<file path="src/rtl/icarus_mem_pkg.sv">
// icarus_mem_pkg: shared ByteSel encodings, memory-stage FSM states, byte-enable constants
package icarus_mem_pkg;
   typedef enum logic [1:0] {
      BS_WORD  = 2'b00,
      BS_HALF  = 2'b01,
      BS_BYTE  = 2'b10,
      BS_BYTEU = 2'b11
   } byte_sel_t;

   typedef enum logic [1:0] {
      ST_IDLE = 2'b00,
      ST_WAIT = 2'b01,
      ST_DONE = 2'b10
   } state_t;

   localparam logic [3:0] BE_ALL = 4'b1111;
   localparam logic [3:0] BE_LO  = 4'b0011;
   localparam logic [3:0] BE_HI  = 4'b1100;
   localparam logic [3:0] BE_B0  = 4'b0001;

   // Conflicting command or address not aligned to the access size
   function automatic logic access_illegal(input logic rd, input logic wr,
                                           input logic [1:0] bs, input logic [1:0] a);
      return (rd & wr) | (bs == BS_WORD && a != 2'b00) | (bs == BS_HALF && a[0]);
   endfunction
endpackage

</file>
<file path="src/rtl/mem_lane_align.sv">
// mem_lane_align: store lane replication/byte enables and load lane extraction/extension
module mem_lane_align
   import icarus_mem_pkg::*;
(
   input  logic [1:0]  byte_sel,
   input  logic [1:0]  lane,
   input  logic        write,
   input  logic [31:0] wdata,
   input  logic [31:0] rdata,
   output logic [31:0] wdata_rep,
   output logic [3:0]  byte_en,
   output logic [31:0] rdata_fmt
);
   logic [15:0] sh;

   // Shift the addressed lane down, then size/extend; replicate store data across lanes
   always_comb begin
      sh        = 16'(rdata >> {lane, 3'b000});
      rdata_fmt = byte_sel == BS_WORD ? rdata :
                  byte_sel == BS_HALF ? {{16{sh[15]}}, sh} :
                  byte_sel == BS_BYTE ? {{24{sh[7]}}, sh[7:0]} : {24'd0, sh[7:0]};
      wdata_rep = byte_sel == BS_WORD ? wdata :
                  byte_sel == BS_HALF ? {2{wdata[15:0]}} : {4{wdata[7:0]}};
      byte_en   = (!write || byte_sel == BS_WORD) ? BE_ALL :
                  byte_sel == BS_HALF ? (lane[1] ? BE_HI : BE_LO) : BE_B0 << lane;
   end
endmodule

</file>
<file path="src/rtl/mem_stage_access.sv">
// mem_stage_access: one req/ack data-memory transaction per instruction; bus abort timer under MEM_TIMEOUT_EN
module mem_stage_access
   import icarus_mem_pkg::*;
#(
   parameter int ADDR_W         = 32,
   parameter int TIMEOUT_CYCLES = 255
) (
   input  logic              Clock,
   input  logic              Reset,
   input  logic              MemRead_In,
   input  logic              MemWrite_In,
   input  logic [1:0]        ByteSel_In,
   input  logic [31:0]       ALUResult_In,
   input  logic [31:0]       WriteData_In,
   output logic              Stall,
   output logic [31:0]       ReadData_Out,
   output logic              ReadValid_Out,
   output logic              Misalign_Out,
   output logic              Timeout_Out,
   output logic              DMem_Req,
   output logic              DMem_We,
   output logic [ADDR_W-1:0] DMem_Addr,
   output logic [31:0]       DMem_WData,
   output logic [3:0]        DMem_ByteEn,
   input  logic              DMem_Ack,
   input  logic [31:0]       DMem_RData
);
   state_t            state;
   logic              cmd_we;
   logic [1:0]        cmd_bs;
   logic [ADDR_W-1:0] cmd_addr;
   logic [31:0]       cmd_wdata;
   logic              access, illegal, req, to_hit;
   logic [31:0]       wdata_rep, rdata_fmt;
   logic [3:0]        byte_en;

   assign access      = MemRead_In | MemWrite_In;
   assign illegal     = access_illegal(MemRead_In, MemWrite_In, ByteSel_In, ALUResult_In[1:0]);
   assign req         = state == ST_WAIT;
   assign Stall       = Reset & (req | (state == ST_IDLE & access & ~illegal));
   assign DMem_Req    = req;
   assign DMem_We     = req & cmd_we;
   assign DMem_Addr   = req ? {cmd_addr[ADDR_W-1:2], 2'b00} : '0;
   assign DMem_WData  = req ? wdata_rep : '0;
   assign DMem_ByteEn = req ? byte_en : '0;

   mem_lane_align u_align (
      .byte_sel  (cmd_bs),
      .lane      (cmd_addr[1:0]),
      .write     (cmd_we),
      .wdata     (cmd_wdata),
      .rdata     (DMem_RData),
      .wdata_rep (wdata_rep),
      .byte_en   (byte_en),
      .rdata_fmt (rdata_fmt)
   );

   // Sequence IDLE/WAIT/DONE, latch the command on entry and register the result pulses
   always_ff @(posedge Clock or negedge Reset) begin
      if (!Reset) begin
         state         <= ST_IDLE;
         cmd_we        <= 1'b0;
         cmd_bs        <= 2'b00;
         cmd_addr      <= '0;
         cmd_wdata     <= '0;
         Misalign_Out  <= 1'b0;
         ReadValid_Out <= 1'b0;
         ReadData_Out  <= '0;
      end else begin
         Misalign_Out  <= 1'b0;
         ReadValid_Out <= 1'b0;
         case (state)
            ST_IDLE:
               if (access && illegal) Misalign_Out <= 1'b1;
               else if (access) begin
                  state     <= ST_WAIT;
                  cmd_we    <= MemWrite_In;
                  cmd_bs    <= ByteSel_In;
                  cmd_addr  <= ALUResult_In[ADDR_W-1:0];
                  cmd_wdata <= WriteData_In;
               end
            ST_WAIT:
               if (DMem_Ack) begin
                  state         <= ST_DONE;
                  ReadValid_Out <= ~cmd_we;
                  if (!cmd_we) ReadData_Out <= rdata_fmt;
               end else if (to_hit) state <= ST_DONE;
            default: state <= ST_IDLE;
         endcase
      end
   end

`ifdef MEM_TIMEOUT_EN
   logic [7:0] to_cnt;
   assign to_hit = to_cnt == 8'(TIMEOUT_CYCLES - 1);

   // Count unacknowledged WAIT cycles from zero on each WAIT entry; abort on the limit
   always_ff @(posedge Clock or negedge Reset) begin
      if (!Reset) begin
         to_cnt      <= '0;
         Timeout_Out <= 1'b0;
      end else begin
         to_cnt      <= req ? to_cnt + 8'd1 : 8'd0;
         Timeout_Out <= req & ~DMem_Ack & to_hit;
      end
   end
`else
   assign to_hit      = 1'b0;
   assign Timeout_Out = 1'b0;
`endif
endmodule

</file>
<file path="config.mk">
export PLATFORM = asap7
export DESIGN_NAME = mem_stage_access
export DESIGN_NICKNAME = d
export VERILOG_FILES = /design/src/rtl/icarus_mem_pkg.sv /design/src/rtl/mem_lane_align.sv /design/src/rtl/mem_stage_access.sv
export SDC_FILE = /design/constraint.sdc
export NUM_CORES = 1
export LEC_CHECK = 0
export ABC_AREA = 1
export BUFFER_PORTS_ARGS = -buffer_cell BUFx4_ASAP7_75t_R
export CAP_MARGIN = 25
export CORE_UTILIZATION = 30
export CORNER = BC
export CTS_CLUSTER_DIAMETER = 20
export DETAILED_ROUTE_END_ITERATION = 10
export HOLD_SLACK_MARGIN = 12.0
export SLEW_MARGIN = 40
export SYNTH_ARGS = -nofsm -noshare
export SYNTH_HDL_FRONTEND = slang
export SYNTH_HIERARCHICAL = 1
export SYNTH_MINIMUM_KEEP_SIZE = 0
export SYNTH_SLANG_ARGS = --single-unit
export TNS_END_PERCENT = 10
</file>
<file path="constraint.sdc">
# times in ps, capacitances in fF
create_clock -name Clock -period 645 [get_ports Clock]
set_clock_uncertainty 10 [all_clocks]
set_input_delay 96.75 -clock Clock [delete_from_list [all_inputs] [get_ports Clock]]
set_output_delay 96.75 -clock Clock [all_outputs]
set_load 2 [all_outputs]
</file>
==> results of run 1 <==
cell usage after synthesis, drive strengths merged:
master and instances:
TIEHI 1, AND2 28, NAND3 91, NAND2 113, AO21 55, INV 133
TIELO 1, BUF 88, NOR2 19, AOI21 21, AND3 115, DFFASRHQN 103
OAI21 103
power groups by stage:
stage	registers (mW)	logic, mW	clock network (mW)
after detailed placement	0.407	0.997	0
after CTS	0.400	1.00	0.150
after global routing	0.404	1.06	0.156
final	0.399	1.00	0.146
after floorplan	0.404	0.786	0
after global placement	0.406	0.986	0
per-stage QoR:
step	power, mW	hold slack (ps)	instances	setup slack [ps]	utilization (%)
floorplan	1.19	33.6	975	359	-
global placement	1.39	34.5	1240	249	36.8
detailed placement	1.40	34.8	1246	246	37.1
CTS	1.55	35.5	1262	183	37.7
global route	1.62	34.3	1269	173	38.1
finish	1.55	34.6	1269	193	38.1
cell type report:
cell class              count  share of cell area, %
tie cells                 106                   3.35
well taps                 140                   2.95
flip-flops and latches    103                   28.2
clock inverters             6                  0.738
clock buffers              10                  0.833
multi-input cells         545                   41.9
repair buffers            226                   17.7
inverters                 133                   4.29
logic make-up (layout without fill, tap and decap cells):
| group | after synthesis | after routing |
|---|---|---|
| AND/OR/NAND/NOR | 366 | 366 |
| buffers and inverters | 221 | 375 |
| flip-flops | 103 | 103 |
| AO/OA/AOI/OAI | 179 | 179 |
| other | 2 | 106 |
routing by layer:
| layer | vias to the layer above | global-route usage (%) |
|---|---|---|
| M7 | - | 0 |
| M6 | 0 | 0 |
| M5 | 0 | 2.38 |
| M4 | 108 | 3.77 |
| M3 | 450 | 14.0 |
| M2 | 4565 | 18.1 |
| M1 | 3178 | - |
flip-flops by register name (all words and copies together), names as in the netlist:
signal and flops:
cmd_bs 2, cmd_wdata 32, Misalign_Out 1, ReadData_Out 32
cmd_we 1, ReadValid_Out 1, state 2, cmd_addr 32
worst paths after layout:
check	end	depth (start not counted)	startpoint
worst max-delay path	DMem_ByteEn[1]	8	cmd_bs[1]
worst min-delay path	ReadData_Out[5]	1	Reset
worst max register to register	ReadData_Out[1]	7	cmd_addr[1]
worst min register to register	cmd_wdata[17]	3	cmd_wdata[17]
max in group asynchronous	ReadData_Out[12]	2	Reset
min in group Clock	cmd_wdata[17]	3	cmd_wdata[17]
==> results.sh, run 1 <==
export IMPL_status="finished clean"
export IMPL_synth_compound_area_share_pct=17.4
export IMPL_hp_class="input port to asynchronous set/reset pin"
export IMPL_crit_fanout=42
export IMPL_rsz0062_at_grt="no"
export IMPL_dieArea_sq_um=450
export IMPL_syn_cell_area_sq_um=111
export IMPL_hold_viol_final=0
export IMPL_path_delay_family="buffers and inverters"
export IMPL_postCtsSetupBuffers=0
export IMPL_mostFrequentLayoutCell="BUFx4"
export IMPL_fin_area_sq_um=138
export IMPL_placed_area_sq_um=135
export IMPL_m4_wirelength_um=299
export IMPL_wl_m2_mm=1.17
export IMPL_placementRows=70
export IMPL_io_pins=209
export IMPL_hold_buffers=0
export IMPL_num_vias=8301
export IMPL_grt_overflow=0
export IMPL_synth_avg_cell_area_sq_um=0.127
export IMPL_gp_congestion=0.559
export IMPL_max_stage_delay_ps=60
export IMPL_grt_pass1_wl_mm=4.36
export IMPL_syn_inst=871
export IMPL_cts_htree_levels=3
export IMPL_synth_xor_area_share_pct=0
export IMPL_synth_simple_gate_area_share_pct=34.9
export IMPL_io_buffers=205
export IMPL_yosysUniqueCellTypes=20
export IMPL_drt_vias_per_instance=6.54
export IMPL_wl_m3_mm=1.30
export IMPL_cts_buffers=9
export IMPL_grt_use_total_pct=7.74
export IMPL_hpwl_mm=2.11
export IMPL_p_sw_share_pct=45.2
export IMPL_timing_reg2reg_setup_slack_ps=306
export IMPL_fin_setup_tns_ps=0
export IMPL_die_x_um=21.2
export IMPL_area_growth_pct=24.7
export IMPL_irDropWorstVdd_mv=2.59
export IMPL_grt_max_degree=70
export IMPL_cpMaxStageDelayCell="INVx2"
export IMPL_cts_tree="built"
export IMPL_synthAdderAreaFrac_pct=0
export IMPL_ys_warn_count=33
export IMPL_remaining_drc_errors=0
export IMPL_final_cell_mix="BUFx4 (214), INVx1 (127), AND3x1 (115)"
export IMPL_max_slew_margin_pct=41.6
export IMPL_netlist_area_leader_share_pct=35.2
export IMPL_crit_required_ps=538
export IMPL_clockRootBuffer="BUFx4"
export IMPL_comb_power_share_pct=64.8
export IMPL_final_nets=1227
export IMPL_insertedDiodeCount=0
export IMPL_wl_per_cell_um=2.28
export IMPL_seq_power_share_pct=25.7
export IMPL_nFillCells=1875
export IMPL_netlist_top_cell_by_area="DFFASRHQNx1"
export IMPL_die_y_um=21.2
export IMPL_regArea_sq_um=39.0
export IMPL_maxCapViolCount=0
export IMPL_fin_crit_ps=452
export IMPL_clock_sinks=103
export IMPL_start_kind="flop"
export IMPL_first_pass_iters=4
export IMPL_path_clk_slew_ps=25
export IMPL_crit_path_end_kind="output pin"
export IMPL_ant_nets=0
export IMPL_routed_wl_mm=2.90
export IMPL_synth_top_cells_by_area="DFFASRHQNx1 (35%), NAND3x1 (13%), OAI21x1 (11%)"
export IMPL_worstSetupPathType="flop to output pin"
export IMPL_tightestPinTransition_ps=187
export IMPL_power_leakage_nw=73.5
export IMPL_drv_slew=0
export IMPL_cts_resized=0
export IMPL_top_layer="M5"
export IMPL_initial_utilization_pct=30.6
export IMPL_dr_first_iter_drc_count=201
export IMPL_clock_path_buffers=2
export IMPL_fmax_ghz=2.21
export IMPL_ys_seq_elements=103
export IMPL_arrival_ps=345
export IMPL_cp_buffers_inverters=4
export IMPL_synth_comb_area_leader="simple AND/OR/NAND/NOR gates"
export IMPL_p_per_area_nw_per_um2=11200
export IMPL_cp_cell_sequence="INVx1 -> NOR2x1 -> BUFx3 -> INVx2 -> NAND2x1 -> AO21x1 -> AND3x1 -> BUFx4"
export IMPL_clockPowerShare_pct=9.4
export IMPL_grt_pass1_vias=7533
export IMPL_switchingPower_uw=700
export IMPL_intPower_uw=849
export IMPL_insertion_delay_ps=53
export IMPL_setup_violations=0
export IMPL_coreArea_sq_um=362
export IMPL_period_share_pct=70.0
export IMPL_layout_drive_gt1_share_pct=24.4
export IMPL_seq_area_frac_synth_pct=35.2
export IMPL_multi_input_area_sq_um=57.9
No activity file was read; power rests on OpenSTA's default activity.
==> run 2, diff against run 1 <==
ABC_AREA = 0   (was 1)
clock period = 382 ps   (was 645 ps; I/O delays follow)
==> run 2 against run 1 <==
Cell count shrank 13%. Power grew 55%. Critical path depth shrank 2. Critical path type unchanged. Largest cell class unchanged. Global-route usage grew 0.48 points. Combinational power grew 44%. Highest routed layer unchanged.
==> results.sh, run 2 <==
export IMPL_status="finished clean"
export IMPL_grt_pass1_vias=7013
export IMPL_coreArea_sq_um=302
export IMPL_hpwl_mm=1.87
export IMPL_arrival_ps=289
export IMPL_die_y_um=19.6
export IMPL_insertedDiodeCount=0
export IMPL_maxCapViolCount=0
export IMPL_hp_class="input port to flop"
export IMPL_clock_sinks=103
export IMPL_fin_setup_tns_ps=0
export IMPL_fin_crit_ps=356
export IMPL_reg_largest_list="ReadData_Out (32), cmd_addr (32), cmd_wdata (32)"
export IMPL_dieArea_sq_um=383
export IMPL_synth_top_cells_by_area="DFFASRHQNx1 (42%), AO21x1 (8.9%), OA211x2 (8.7%)"
export IMPL_num_vias=7579
export IMPL_grt_max_degree=70
export IMPL_netlist_top_cell_by_area="DFFASRHQNx1"
export IMPL_p_per_area_nw_per_um2=20200
export IMPL_max_slew_margin_pct=55.3
export IMPL_yosysMostFrequentCell="INVx1"
export IMPL_startpoint="cmd_bs[0]"
export IMPL_syn_inst=717
export IMPL_initial_utilization_pct=30.6
export IMPL_fin_area_sq_um=119
export IMPL_placementRows=64
export IMPL_crit_required_ps=315
export IMPL_rr_startpoint="cmd_bs[0]"
export IMPL_cts_buffers=9
export IMPL_synth_avg_cell_area_sq_um=0.129
export IMPL_yosysUniqueCellTypes=27
export IMPL_stdcell_count=1104
export IMPL_clockRootBuffer="BUFx4"
export IMPL_syn_cell_area_sq_um=92.6
export IMPL_layout_drive_gt1_share_pct=40.8
export IMPL_hold_viol_final=0
export IMPL_power_leakage_nw=60.1
export IMPL_path_clk_slew_ps=24
export IMPL_timing_reg2reg_setup_slack_ps=81
export IMPL_area_growth_pct=28.2
export IMPL_period_share_pct=93.3
export IMPL_final_nets=1074
export IMPL_gp_congestion=0.552
export IMPL_io_buffers=205
export IMPL_placed_area_sq_um=116
export IMPL_setup_violations=0
export IMPL_clock_path_buffers=2
export IMPL_power_total_mw=2.40
export IMPL_crit_path_end_kind="output pin"
export IMPL_routed_wl_mm=2.62
export IMPL_tightestPinTransition_ps=143
export IMPL_ys_warn_count=33
export IMPL_synthTopCellsByCount="INVx1 (109), DFFASRHQNx1 (103), AO21x1 (94)"
export IMPL_ant_nets=0
export IMPL_start_kind="flop"
export IMPL_dr_first_iter_drc_count=188
export IMPL_hold_path_startpoint="DMem_Ack"
export IMPL_insertion_delay_ps=51
export IMPL_mostFrequentLayoutCell="BUFx4"
export IMPL_synth_flop_cell="DFFASRHQNx1"
export IMPL_cts_htree_levels=3
export IMPL_ys_seq_elements=103
export IMPL_final_util_pct=39.3
export IMPL_final_cell_mix="BUFx4 (214), INVx1 (108), DFFASRHQNx1 (103), TIEHIx1 (103), AO21x1 (94)"
export IMPL_cts_tree="built"
export IMPL_grt_use_total_pct=8.22
export IMPL_grt_pass1_wl_mm=3.97
export IMPL_irDropWorstVdd_mv=3.00
export IMPL_drt_vias_per_instance=6.87
export IMPL_crit_fanout=23
export IMPL_remaining_drc_errors=0
export IMPL_drv_slew=0
export IMPL_fmax_ghz=2.81
export IMPL_seq_area_frac_synth_pct=42.1
export IMPL_first_pass_iters=4
export IMPL_netlist_area_leader_share_pct=42.1
export IMPL_wl_per_cell_um=2.38
export IMPL_grt_overflow=0
export IMPL_synthArstFlopShare_pct=100
export IMPL_worstSetupPathType="flop to output pin"
export IMPL_io_pins=209
export IMPL_rsz0062_at_grt="no"
export IMPL_dp_cells=1085
export IMPL_die_x_um=19.6
[run 2: what timing repair did]
| item | 4_1_cts | 5_1_grt |
|---|---|---|
| endpoints found under the hold margin | 14 | 1 |
| hold buffers | 2 | 1 |
| setup buffers | 0 | 0 |
| gates resized for setup | 0 | 0 |
[run 2: cell type report]
| type | instances | area (sq um) |
|---|---|---|
| fillers | 1610 | 184 |
| repair buffers | 218 | 22.1 |
| multi-input cells | 423 | 42.3 |
| well taps | 128 | 3.73 |
| clock inverters | 6 | 1.06 |
| inverters | 110 | 4.84 |
| flip-flops and latches | 103 | 39.0 |
| clock buffers | 10 | 1.09 |
| tie cells | 106 | 4.64 |
[run 2: through the flow]
stage	hold slack, ps	setup WS, ps
5_1_grt	13.1	10.7
6_report	15.6	25.7
3_5_place_dp	31.2	83.4
4_1_cts	14.3	24.5
2_1_floorplan	29.5	147
3_3_place_gp	31.0	86.3
[run 2: final timing paths]
check                                         to  cells past startpoint
worst min-delay path                    state[0]                      3
worst max-delay path              DMem_WData[20]                      6
worst min register to register      cmd_addr[30]                      1
worst max register to register  ReadData_Out[30]                      8
max in group asynchronous       ReadData_Out[15]                      4
min in group asynchronous       ReadData_Out[19]                      3
[run 2: power breakdown]
group	switching [mW]	internal (mW)	leakage (nW)
Clock	0.156	0.0827	1.35
Sequential	0.0829	0.641	11.7
Combinational	0.686	0.756	47.1
[run 2: critical path, stage by stage, from the launching register on]
cell and delay (ps):
DFFASRHQNx1 42, INVx1 52, NOR2x1 64, AND2x2 30, AO21x1 16, AND3x1 12, BUFx4 19
[run 2: logic make-up (layout without fill, tap and decap cells)]
kind of cell | count (synthesis) | count (layout) | synth area share, %
compound gates | 267 | 267 | 30.8
buf+inv | 189 | 344 | 12.2
simple gates | 156 | 156 | 14.8
flops | 103 | 103 | 42.1
other cells | 2 | 106 | 0.0944
[run 2: layer usage]
metal  vias to the layer above  wire length, um  GRT usage [%]
M2                        4102             1040           19.3
M4                         116              297           3.50
M7                           -                0              0
M1                        2850                -              -
M5                           0              129           3.01
M3                         511             1160           14.8
M6                           0                0              0
